File: config.mk
export PLATFORM = ihp-sg13g2
export DESIGN_NAME = fifo_buffer
export DESIGN_NICKNAME = d
export VERILOG_FILES = /design/src/rtl/fifo_buffer.sv
export SDC_FILE = /design/constraint.sdc
export NUM_CORES = 1
export LEC_CHECK = 0
export CAP_MARGIN = 20
export CORE_MARGIN = 25
export CORE_UTILIZATION = 40
export CTS_CLUSTER_SIZE = 6
export DETAILED_ROUTE_END_ITERATION = 10
export DONT_BUFFER_PORTS = 1
export PLACE_DENSITY = 0.55
export SYNTH_ARGS = -nofsm -noshare
export SYNTH_HDL_FRONTEND = slang
export SYNTH_SLANG_ARGS = --single-unit
File: constraint.sdc
create_clock -name clk -period 1.35 [get_ports clk]
set_clock_uncertainty 0.05 [all_clocks]
set_input_delay 0.3375 -clock clk [delete_from_list [all_inputs] [get_ports clk]]
set_output_delay 0.3375 -clock clk [all_outputs]
set_load 0.03 [all_outputs]
File: src/rtl/fifo_buffer.sv
// -----------------------------------------------------------------------------
// fifo_buffer
//
// Parametrised synchronous FIFO with a registered read port. Up to DEPTH words
// of WIDTH bits are held and returned in first-in/first-out order. Full and
// empty are decoded from an occupancy register. Sticky overflow and underflow
// flags record any push attempted while full or pop attempted while empty.
//
// Parameters:
//   WIDTH   data word width in bits (>= 1)
//   DEPTH   number of entries (power of 2, >= 2)
//   ADDR_W  pointer width, derived from DEPTH (not meant to be overridden)
//
// Ports:
//   clk         rising-edge clock for all state
//   reset       synchronous, active-high reset; has priority over wr_en/rd_en
//   din         write data
//   wr_en       push request (accepted only when not full)
//   rd_en       pop request (accepted only when not empty)
//   dout        registered read data; holds its value between pops
//   dout_valid  one-cycle pulse when dout carries a newly popped word
//   full        occupancy == DEPTH
//   empty       occupancy == 0
//   count       occupancy (only when FIFO_BUFFER_COUNT_EN is defined)
//   overflow    sticky: push attempted while full
//   underflow   sticky: pop attempted while empty
//
// Build option:
//   FIFO_BUFFER_COUNT_EN  when defined, exposes the occupancy register on the
//                         count output port. When undefined the port is absent
//                         and occupancy stays internal.
// -----------------------------------------------------------------------------
module fifo_buffer #(
    parameter  int WIDTH  = 8,
    parameter  int DEPTH  = 4,
    localparam int ADDR_W = $clog2(DEPTH)
) (
    input  logic              clk,
    input  logic              reset,
    input  logic [WIDTH-1:0]  din,
    input  logic              wr_en,
    input  logic              rd_en,
    output logic [WIDTH-1:0]  dout,
    output logic              dout_valid,
    output logic              full,
    output logic              empty,
`ifdef FIFO_BUFFER_COUNT_EN
    output logic [ADDR_W:0]   count,
`endif
    output logic              overflow,
    output logic              underflow
);

    localparam logic [ADDR_W:0]   OCC_FULL = (ADDR_W + 1)'(DEPTH);
    localparam logic [ADDR_W:0]   OCC_ONE  = (ADDR_W + 1)'(1);
    localparam logic [ADDR_W-1:0] PTR_ONE  = ADDR_W'(1);

    // Storage: no reset so the array maps onto block/distributed RAM.
    logic [WIDTH-1:0] mem [DEPTH];

    logic [ADDR_W-1:0] wr_ptr_reg, wr_ptr_next;
    logic [ADDR_W-1:0] rd_ptr_reg, rd_ptr_next;
    logic [ADDR_W:0]   occ_reg,    occ_next;
    logic [WIDTH-1:0]  dout_reg,   dout_next;
    logic              valid_reg,  valid_next;
    logic              ovf_reg,    ovf_next;
    logic              unf_reg,    unf_next;

    logic push_ok;
    logic pop_ok;

    // Status is decoded from the registered occupancy, so it reflects the
    // state before the coming edge. This is what makes a simultaneous
    // push+pop on a full FIFO reject the push (and on an empty one the pop).
    assign full  = (occ_reg == OCC_FULL);
    assign empty = (occ_reg == '0);

    assign push_ok = wr_en & ~full;
    assign pop_ok  = rd_en & ~empty;

    // -------------------------------------------------------------------------
    // Next-state logic
    // -------------------------------------------------------------------------
    always_comb begin
        wr_ptr_next = wr_ptr_reg;
        rd_ptr_next = rd_ptr_reg;
        occ_next    = occ_reg;
        dout_next   = dout_reg;
        valid_next  = 1'b0;
        ovf_next    = ovf_reg | (wr_en & full);
        unf_next    = unf_reg | (rd_en & empty);

        if (push_ok) begin
            wr_ptr_next = wr_ptr_reg + PTR_ONE;
        end

        if (pop_ok) begin
            rd_ptr_next = rd_ptr_reg + PTR_ONE;
            dout_next   = mem[rd_ptr_reg];
            valid_next  = 1'b1;
        end

        // Simultaneous accepted push and pop leave occupancy unchanged.
        unique case ({push_ok, pop_ok})
            2'b10:   occ_next = occ_reg + OCC_ONE;
            2'b01:   occ_next = occ_reg - OCC_ONE;
            default: occ_next = occ_reg;
        endcase
    end

    // -------------------------------------------------------------------------
    // Control and output registers
    // -------------------------------------------------------------------------
    always_ff @(posedge clk) begin
        if (reset) begin
            wr_ptr_reg <= '0;
            rd_ptr_reg <= '0;
            occ_reg    <= '0;
            dout_reg   <= '0;
            valid_reg  <= 1'b0;
            ovf_reg    <= 1'b0;
            unf_reg    <= 1'b0;
        end else begin
            wr_ptr_reg <= wr_ptr_next;
            rd_ptr_reg <= rd_ptr_next;
            occ_reg    <= occ_next;
            dout_reg   <= dout_next;
            valid_reg  <= valid_next;
            ovf_reg    <= ovf_next;
            unf_reg    <= unf_next;
        end
    end

    // -------------------------------------------------------------------------
    // Storage write port. Writes are suppressed during reset so that a push
    // coinciding with reset leaves no trace, matching the rejected-op rule.
    // -------------------------------------------------------------------------
    always_ff @(posedge clk) begin
        if (push_ok && !reset) begin
            mem[wr_ptr_reg] <= din;
        end
    end

    assign dout       = dout_reg;
    assign dout_valid = valid_reg;
    assign overflow   = ovf_reg;
    assign underflow  = unf_reg;

`ifdef FIFO_BUFFER_COUNT_EN
    assign count = occ_reg;
`endif

endmodule

==> Word level (Yosys, flattened, before mapping) <==
Memory sizes are Yosys's and may differ from the RTL's. A register that Yosys moved wholly into a read port is not among the register bits.
Cells that the tools add are included.
{ "classes": {"n_addsub": 4, "n_eq_ne": 3, "n_mux": 4, "bitwise": 8, "n_reduce_logical": 4} }
{ "op_table": {"columns": ["operator", "n"], "rows": [
  ["case mux 3 bit (2 select lines)", 1],
  ["adder 2 x 1 -> 2 bit, second input constant", 2],
  ["bitwise AND 1 bit", 4],
  ["adder 3 x 1 -> 3 bit, second input constant", 1],
  ["== test 3 bit, second input constant", 1],
  ["logical NOT 3 bit", 1],
  ["2-to-1 mux 1 bit", 3],
  ["subtractor 3 x 1 -> 3 bit, second input constant", 1],
  ["== test 2 x 1 -> 1 bit, second input constant", 1],
  ["== test 2 bit, second input constant", 1],
  ["NOT 1 bit", 2],
  ["OR 1 bit", 2],
  ["nonzero test 2 bit", 1],
  ["logical AND 1 bit", 1],
  ["logical NOT 1 bit", 1]
]} }
{ "totals": {"register_bits": 10, "ram_bits": 32, "output_inout_bits": 13, "elab_cells": 30, "n_memories": 1} }
{ "mem_list": {"columns": ["memory", "words", "width", "read_ports", "rd_clocked_by_memory_dff", "wr", "line_no", "rtl"], "rows": [
  ["mem", 4, 8, 1, 1, 1, "59", "logic [WIDTH-1:0] mem [DEPTH];"]
]} }

==> Longest topological paths before layout <==
Gate-level depths: netlist (run 1).
{ "logic_depth": {"word_depth": 6, "ltp_mapped": 5, "depth_no_buf": 4} }

==> Worst setup path after synthesis (run 1) <==
No wires, ideal clock.
{ "synth_path": {"path_type": "register to register", "start": "reg occ_reg[1]", "end": "reg dout_reg[1], in the netlist dout[1] (read register of mem)", "setup_ns": 0.127, "arrival_ns": 1.110, "required_time_ns": 1.173, "path_slack_ns": 0.064, "path_stages_with_launch": 6, "path_buffers": 1, "synth_period_minus_slack_ns": 1.286, "path_cell_list": "dfrbpq_1 -> buf_16 -> nor3_1 -> nand2b_1 -> nand2_1 -> a21oi_1"} }
{ "synth_between": {"elab_chain_len": 3} }
{ "synth_lines": {"columns": ["item", "line_no", "rtl"], "rows": [
  ["from (decl)", "63", "logic [ADDR_W:0] occ_reg, occ_next;"],
  ["from (signal assigned)", "126", "occ_reg <= occ_next;"],
  ["logical NOT 3 bit", "76", "assign empty = (occ_reg == '0);"],
  ["via empty", "46", "output logic empty,"],
  ["NOT 1 bit", "79", "assign pop_ok = rd_en & ~empty;"],
  ["bitwise AND 1 bit", "79", null],
  ["to (decl)", "64", "logic [WIDTH-1:0] dout_reg, dout_next;"]
]} }
The timed path passes the listed nets, and every way through them passes these cells.
A chain may end at the register's enable or synchronous reset.

==> Worst setup path after layout (run 1) <==
{ "layout_path": {"start": "reg occ_reg[2]", "end": "out empty"} }
{ "layout_between": {"elab_chain_len": 1} }
{ "layout_lines": {"columns": ["item", "line_no"], "rows": [
  ["logical NOT 3 bit", "76"],
  ["to (decl)", "46"]
]} }
Every way passes these cells.

==> results of run 1 <==
[timing repair]
item | 4_1_cts | 5_1_grt
setup buffers | 1 | 0
setup endpoints to repair | 2 | 25
pin swaps | 1 | 0
hold buffers | 0 | 0
gates resized for setup | 3 | 4
[cells in the mapped netlist (2+ instances only)]
library cell / instances
nor2b_1: 4
mux2_1: 34
xnor2_1: 2
nor2_2: 2
nor2_1: 7
nand2_1: 17
nor4_2: 2
inv_1: 3
dfrbpq_1: 50
mux4_1: 8
a21oi_1: 15
nor3_2: 2
nor3_1: 2
or3_2: 2
nand2b_1: 4
buf_1: 4
o21ai_1: 3
[cell families after synthesis]
| kind of cell | Yosys count |
|---|---|
| flops | 50 |
| buf+inv | 10 |
| compound gates | 19 |
| xor+xnor | 3 |
| other cells | 1 |
| simple gates | 47 |
| mux | 42 |
[power by group through the flow]
stage	Clock, mW	Sequential (mW)	Combinational, mW
after detailed placement	0	2.52	0.337
after floorplan	0	2.47	0.302
after global placement	0	2.50	0.326
final	0.585	2.49	0.341
after CTS	0.610	2.49	0.341
after global routing	0.659	2.51	0.378
[routing by layer]
metal	wire (um)	share of wire (%)
Metal4	29	0.42
Metal5	0	0
Metal3	3030	44
Metal2	3890	56
[worst paths after layout]
kind                                         startpoint                       to  slack, ns  cells past startpoint
worst max register to register  occ_reg[0]$_SDFFE_PP0P_      mem[2][4]$_DFFE_PP_       0.12                      6
worst min register to register      mem[1][4]$_DFFE_PP_      mem[1][4]$_DFFE_PP_       0.27                      1
worst min-delay path                              reset  occ_reg[1]$_SDFFE_PP0P_        0.1                      1
worst max-delay path            occ_reg[2]$_SDFFE_PP0P_                    empty       0.11                      2
[per-stage QoR]
stage                     cell area (sq um)  utilization [%]  setup WS, ns
after CTS                              4700             47.3        0.0352
final                                  4720             47.4         0.107
after detailed placement               4520             45.4         0.168
after floorplan                        4530                -        0.0636
after global placement                 4520             45.4         0.213
after global routing                   4720             47.4        0.0240
[layout make-up]
class / instances / area share (%)
Sequential cell: 50 / 51.9
Multi-Input combinational cell: 111 / 34.0
Tie cell: 50 / 7.69
Clock buffer: 9 / 2.77
Timing Repair Buffer: 12 / 2.58
Clock inverter: 6 / 0.692
Inverter: 3 / 0.346
==> impl_metrics.tcl, run 1 <==
set metrics [dict create \
    clk_pin_slew_worst_paths_ns 0.05 \
    fp.dieW_um 152 \
    ys_seq_area_share_pct 58.6 \
    crit_type "reg -> out" \
    area_delta_synth_final_pct 13.0 \
    mostFrequentLayoutCells "tiehi (50), dfrbpq_1 (49), mux2_1 (34)" \
    p_clk_share_pct 17.1 \
    power_mw 3.41 \
    via_count 1406 \
    worst_ep_arrival_time_ns 0.86 \
    final_common_cell "tiehi" \
    p_int_mw 2.85 \
    via_per_inst 5.83 \
    multiInputGateArea_sq_mm 0.00160 \
    antenna_found_initial 0 \
    dp_cells 225 \
    cp_slowest_cell "dfrbpq_1" \
    rsz0062_at_grt "no" \
    cts_tree "done" \
    io_pins 25 \
    dieArea_sq_mm 0.0232 \
    path_cells "nor3_2, buf_2" \
    drv_fanout 0 \
    die_height_um 152 \
    insertion_delay_ns 0.23 \
    yosys.area.top_type "dfrbpq_1" \
    overflow 0 \
    wl_um 6950 \
    status "finished clean" \
    first_global_vias 1483 \
    cp-start-kind "register" \
    nWellTaps 0 \
    synth_comb_area_leader "multiplexers" \
    synth-xor-area-share_pct 1.04 \
    post_synth_main_area_contributors "dfrbpq_1 (59%), mux2_1 (15%), mux4_1 (7.3%), a21oi_1 (3.3%), nand2_1 (3.0%)" \
    fp-row-count 26 \
    syn_inst 172 \
    grtUsagemetal4_pct 0 \
    min_period_ns 1.24 \
    grtUsageTotal_pct 4.26 \
    hp-class "in -> reg" \
    ys_seq_elements 50 \
    hold_ws_ns 0.100 \
    final_max_slew_viol_count 0 \
    use_metal3_pct 6.51 \
    grt_pass1_wl_um 10800 \
    cpLargestDelayFamily "flip-flops" \
    grt-busiest-layer "Metal2" \
    antenna_cells 0 \
    placement.io_buffers 0 \
    cts.sinks 50 \
    yosys_warnings 1 \
    drc 0 \
    synthSimpleGateAreaFrac_pct 10.9 \
    crit_buf_inv 1 \
    hpwl_um 5030 \
    antenna_left 0 \
    p_leak_nw 350 \
    pwr-share-comb_pct 10.0 \
    fill_cells 561 \
    synth_top_area_share_pct 58.6 \
    start_util_pct 42.0 \
    grt_max_degree 22 \
    drtIter0Drc 82 \
    irDropWorstVdd_mv 4.46 \
    core_area_sq_mm 0.00995 \
    synth_compound_area_share_pct 4.26 \
    hold_viol_final 0 \
    p_sw_share_pct 16.5 \
    seqPwrFrac_pct 72.9 \
    p_sw_mw 0.564 \
    mappedNetlistArea_sq_mm 0.00418 \
    stdcell_count 241 \
    routabilityCongestion 0.493 \
    slowest_delay_ns 0.25 \
    crit_path_end_kind "output port" \
    largest_register_ffs 32 \
    synthFlopType "dfrbpq_1" \
    setup-tns-final_ns 0 \
    cts_buffers 9 \
    drive_gt1_share_pct 11.2 \
    nNetsFinal 249 \
    fmax_mhz 804 \
    final-setup-viol-count 0 \
    grt_use_metal2_pct 11.0 \
    cts_buffer_depth 2 \
    seq_area_sq_mm 0.00245 \
    relSlewSlack_pct 88.9 \
    dr.pass1.iters 4 \
    yosysUniqueCellTypes 28 \
    powerDensity_mw_per_mm2 723 \
    synth.mux.area_fraction_pct 22.1 \
    min_period_over_period_pct 92.1 \
    htreeDepth 3 \
    crit_required_ns 0.96 \
    clock-root-buffer "buf_4" \
    avgRoutedWirePerCell_um 28.8 \
    tightest_slew_ns 0.278 \
    drv_cap 0 \
    path_max_fanout 7 \
    avgSynthCellArea_sq_um 24.3 \
]
No activity file was read; power rests on OpenSTA's default activity.
==> inputs of run 2 (changes only) <==
- ABC_AREA: unset -> 1
- PLACE_DENSITY: 0.55 -> 0.54
- REMOVE_ABC_BUFFERS: unset -> 1
==> impl_metrics.tcl, run 2 <==
set metrics [dict create \
    status "finished clean" \
    grt_pass1_wl_um 11200 \
    stdcell_count 323 \
    antenna_found_initial 0 \
    power_mw 3.81 \
    final_core_util_pct 44.6 \
    rsz0062_at_grt "yes" \
    nNetsFinal 331 \
    first_global_vias 1813 \
    overflow 0 \
    yosys.area.top_type "dfrbpq_1" \
    crit_required_ns 0.96 \
    avgSynthCellArea_sq_um 17.2 \
    cts.sinks 50 \
    p_leak_nw 382 \
    hold_path_depth 1 \
    fill_cells 661 \
    mostFrequentLayoutCells "dfrbpq_1 (50), tiehi (50), nand2_1 (44)" \
    synthFlopType "dfrbpq_1" \
    avgRoutedWirePerCell_um 21.8 \
    via_per_inst 5.40 \
    largest_register_ffs 32 \
    path_max_fanout 5 \
    yosysUniqueCellTypes 20 \
    cts_buffer_depth 2 \
    drv_fanout 0 \
    dieArea_sq_mm 0.0239 \
    powerDensity_mw_per_mm2 803 \
    irDropWorstVdd_mv 5.88 \
    netlist_top_cells_count "dfrbpq_1 (50), nand2_1 (44), o21ai_1 (42), inv_1 (28), a21oi_1 (25)" \
    hpwl_um 5410 \
    r2r_cells 7 \
    insertion_delay_ns 0.23 \
    path_cells "nor2_2, nand2_1, inv_1" \
    min_period_ns 1.22 \
    cts_buffers 9 \
    mappedNetlistArea_sq_mm 0.00438 \
    fin_ws_ns 0.132 \
    pre_cts_ws_ns 0.151 \
    drv_cap 0 \
    relSlewSlack_pct 91.6 \
    antenna_left 0 \
    cp-start-kind "register" \
    core_area_sq_mm 0.0106 \
    grtUsageTotal_pct 4.20 \
    ys_seq_area_share_pct 55.9 \
    antenna_cells 0 \
    whs_endpoint "occ_reg[1]$_SDFFE_PP0P_" \
    setup-tns-final_ns 0 \
    dr.pass1.iters 4 \
    yosysMostFrequentCell "dfrbpq_1" \
    syn_inst 255 \
    drive_gt1_share_pct 5.26 \
    post_synth_main_area_contributors "dfrbpq_1 (56%), o21ai_1 (8.7%), nand2_1 (7.3%), a21oi_1 (5.2%), buf_16 (4.1%)" \
    clk_pin_slew_worst_paths_ns 0.05 \
    rr_endpoint "mem[0][2]$_DFFE_PP_" \
    yosys_warnings 1 \
    hold_viol_final 0 \
    final_max_slew_viol_count 0 \
    hp-class "in -> reg" \
    crit_type "reg -> out" \
    cts_tree "done" \
    cts-resized-gates 0 \
    routabilityCongestion 0.491 \
    synth_top_area_share_pct 55.9 \
    fp-row-count 27 \
    area_delta_synth_final_pct 8.28 \
    grt_max_degree 9 \
    placement.io_buffers 0 \
    die_height_um 155 \
    dp_cells 307 \
    wl_um 7030 \
    cp_slowest_cell "dfrbpq_1" \
    fmax_mhz 821 \
    drc 0 \
    io_pins 25 \
    worst_ep_arrival_time_ns 0.83 \
    min_period_over_period_pct 90.2 \
    final-setup-viol-count 0 \
    htreeDepth 3 \
    crit_path_end_kind "output port" \
    clock-root-buffer "buf_4" \
    nWellTaps 0 \
    ys_seq_elements 50 \
    via_count 1745 \
    fp.dieW_um 155 \
    slowest_delay_ns 0.21 \
    r2r-start "occ_reg[0]$_SDFFE_PP0P_" \
    ff2ff_setup_slack_ns 0.14 \
    tightest_slew_ns 0.210 \
    start_util_pct 41.2 \
    min_from "reset" \
    drtIter0Drc 66 \
]
run 2: changes by cell type after synthesis, sizes merged, moves of 7 or more:
cell and change:
a22oi +8, mux2 -26, mux4 -8, inv +25
nand2 +30, o21ai +39, buf +7, a21oi +11
run 2: metal layers:
metal	wire length, um	GRT usage, %	part of all wire (%)	up-vias
Metal1	-	-	-	965
Metal2	3840	10.2	55	780
Metal3	3190	6.96	45	0
Metal4	0	0	0	0
Metal5	0	0	0	-
run 2: worst max-delay path by stage:
stage                                        from                   to  slack, ns
after floorplan                             wr_en  mem[2][0]$_DFFE_PP_       0.17
after detailed placement                    wr_en  mem[0][5]$_DFFE_PP_       0.15
after global placement                      wr_en  mem[1][2]$_DFFE_PP_       0.15
after CTS                 occ_reg[0]$_SDFFE_PP0P_                empty       0.11
after global routing      occ_reg[0]$_SDFFE_PP0P_  mem[0][5]$_DFFE_PP_     -0.001
final                     occ_reg[0]$_SDFFE_PP0P_                empty       0.13
run 2: layout make-up:
class	count	area, sq um	share of cell area (%)
sequential	50	2450	51.6
tie	50	363	7.65
clock buffer	9	131	2.75
inverter	28	152	3.21
multi-input combinational	162	1480	31.2
timing repair buffer	18	134	2.83
clock inverter	6	32.7	0.688
run 2: kinds of logic (layout without fill, tap and decap cells):
family	after synthesis	after routing	synth area share [%]
AO/OA/AOI/OAI	76	76	16.2
XOR/XNOR	1	1	0.331
buffers and inverters	42	61	10.1
flip-flops	50	50	55.9
multiplexers	8	8	3.31
other	1	50	0.166
AND/OR/NAND/NOR	77	77	14.0
run 2: critical path, delay by kind of cell, from the launching register on:
family | cells | cell delay [ns]
AND/OR/NAND/NOR | 2 | 0.23
flip-flops | 1 | 0.21
buffers and inverters | 1 | 0.16
run 2: where the power goes:
group | internal (mW) | total, mW | switching (mW)
clock | 0.259 | 0.582 | 0.323
sequential | 2.46 | 2.65 | 0.190
combinational | 0.238 | 0.578 | 0.340
run 2: what timing repair did:
item | CTS | global route
endpoints found under the setup margin | 0 | 3
setup buffers | 0 | 1
hold buffers | 0 | 0
run 2: metrics by stage:
| step | instance area, sq um | hold slack, ns |
|---|---|---|
| final | 4740 | 0.107 |
| after CTS | 4740 | 0.0952 |
| after global placement | 4570 | 0.226 |
| after floorplan | 4450 | 0.214 |
| after detailed placement | 4570 | 0.230 |
| after global routing | 4740 | 0.0767 |
==> inputs of run 3 (changes only) <==
- ABC_AREA: 1 -> unset
- CORE_UTILIZATION: 40 -> 50
- PLACE_DENSITY: 0.54 -> 0.66
==> impl_metrics.tcl, run 3 (synthesis gave the netlist of run 1 again) <==
set metrics [dict create \
    status "finished clean" \
    cts.sinks 50 \
    ff2ff_setup_slack_ns 0.08 \
    cp_slowest_cell "dfrbpq_1" \
    via_per_inst 5.66 \
    min_from "reset" \
    nNetsFinal 249 \
    hp-class "in -> reg" \
    largest_register_ffs 32 \
    fp.dieW_um 141 \
    cts_tree "done" \
    dp_cells 225 \
    cts_buffer_depth 2 \
    r2r_cells 6 \
    fmax_mhz 789 \
    grtUsageTotal_pct 4.70 \
    p_leak_nw 219 \
    mostFrequentLayoutCells "dfrbpq_1 (50), tiehi (50), mux2_1 (34)" \
    grt_max_degree 22 \
    hpwl_um 4880 \
    antenna_found_initial 0 \
    clk_pin_slew_worst_paths_ns 0.05 \
    clock-root-buffer "buf_4" \
    antenna_left 0 \
    path_cells "nand2b_2, nor2_2, buf_1, nor4_2, buf_4, mux2_1" \
    insertion_delay_ns 0.23 \
    routabilityCongestion 0.515 \
    irDropWorstVdd_mv 5.19 \
    powerDensity_mw_per_mm2 720 \
    hold_buffers 0 \
    nWellTaps 0 \
    die_height_um 141 \
    worst_ep_arrival_time_ns 1.33 \
    final_max_slew_viol_count 0 \
    start_util_pct 53.0 \
    grt_pass1_wl_um 10100 \
    whs_endpoint "dout[6]$_SDFFE_PP0P_" \
    wl_um 6450 \
    fin_ws_ns 0.0826 \
    placement.io_buffers 0 \
    pre_cts_ws_ns 0.192 \
    crit_required_ns 1.42 \
    cp-start-kind "register" \
    drive_gt1_share_pct 10.4 \
    area_delta_synth_final_pct 13.1 \
    via_count 1365 \
    avgRoutedWirePerCell_um 26.8 \
    drc 0 \
    path_max_fanout 8 \
    crit_type "reg -> reg" \
    crit_path_end_kind "register" \
    min_period_ns 1.27 \
    cts_buffers 9 \
    hold_viol_final 0 \
    drv_fanout 0 \
    r2r-start "occ_reg[0]$_SDFFE_PP0P_" \
    io_pins 25 \
    min_period_over_period_pct 93.9 \
    fp-row-count 23 \
    drv_cap 0 \
    final-setup-viol-count 0 \
    slowest_delay_ns 0.27 \
    hold_path_depth 1 \
    core_area_sq_mm 0.00789 \
    tightest_slew_ns 0.251 \
    stdcell_count 241 \
    overflow 0 \
    first_global_vias 1494 \
    antenna_cells 0 \
    dieArea_sq_mm 0.0200 \
    rr_endpoint "mem[0][6]$_DFFE_PP_" \
    dr.pass1.iters 4 \
    relSlewSlack_pct 90.0 \
    drtIter0Drc 65 \
    htreeDepth 3 \
]
## run 3: where the power goes
group	switching (mW)	internal, mW
sequential	0.121	2.37
clock	0.320	0.259
combinational	0.111	0.223
total	0.553	2.85
## run 3: area by class of cell
cell class | instances | area (sq um)
tie | 50 | 363
timing repair buffer | 12 | 129
clock buffer | 9 | 131
inverter | 3 | 16.3
clock inverter | 6 | 32.7
sequential | 50 | 2450
multi-input combinational | 111 | 1600
fill | 407 | 3160
## run 3: stage by stage
step / util (%) / instance area (sq um) / total power, mW / TNS (ns) / hold WS, ns
2_1_floorplan: - / 4430 / 2.76 / 0 / 0.249
3_3_place_gp: 57.4 / 4530 / 2.83 / 0 / 0.258
3_5_place_dp: 57.4 / 4530 / 2.85 / 0 / 0.261
4_1_cts: 59.7 / 4710 / 3.43 / -0.00475 / 0.103
5_1_grt: 59.9 / 4720 / 3.53 / -0.0109 / 0.0898
6_report: 59.9 / 4720 / 3.40 / 0 / 0.108
## run 3: how the worst max path moves through the flow
stage	depth (start not counted)	slack [ns]	start	end
after global routing	6	-0.01	occ_reg[0]$_SDFFE_PP0P_	mem[0][6]$_DFFE_PP_
after floorplan	4	0.09	occ_reg[1]$_SDFFE_PP0P_	dout[0]$_SDFFE_PP0P_
final	6	0.08	occ_reg[0]$_SDFFE_PP0P_	mem[0][6]$_DFFE_PP_
after global placement	4	0.23	wr_en	mem[1][1]$_DFFE_PP_
after detailed placement	5	0.19	occ_reg[0]$_SDFFE_PP0P_	mem[1][1]$_DFFE_PP_
after CTS	3	-0.005	occ_reg[0]$_SDFFE_PP0P_	full
## run 3: worst max-delay path, delay by kind of cell (launching register included)
kind / cells / cell delay [ns]
and+or+nand+nor: 3 / 0.34
buffers and inverters: 2 / 0.31
DFF: 1 / 0.27
muxes: 1 / 0.18
## run 3: timing repair
action,CTS,global route
hold endpoints to repair,0,0
setup endpoints to repair,2,1
setup buffers,0,1
pin swaps,0,1
gates resized for setup,3,2
## run 3: per-layer routing
| layer | global-route usage (%) | vias up | wire length (um) |
|---|---|---|---|
| Metal3 | 7.33 | 13 | 2890 |
| Metal2 | 11.8 | 605 | 3440 |
| Metal5 | 0 | - | 0 |
| Metal1 | - | 747 | - |
| Metal4 | 0.187 | 0 | 126 |
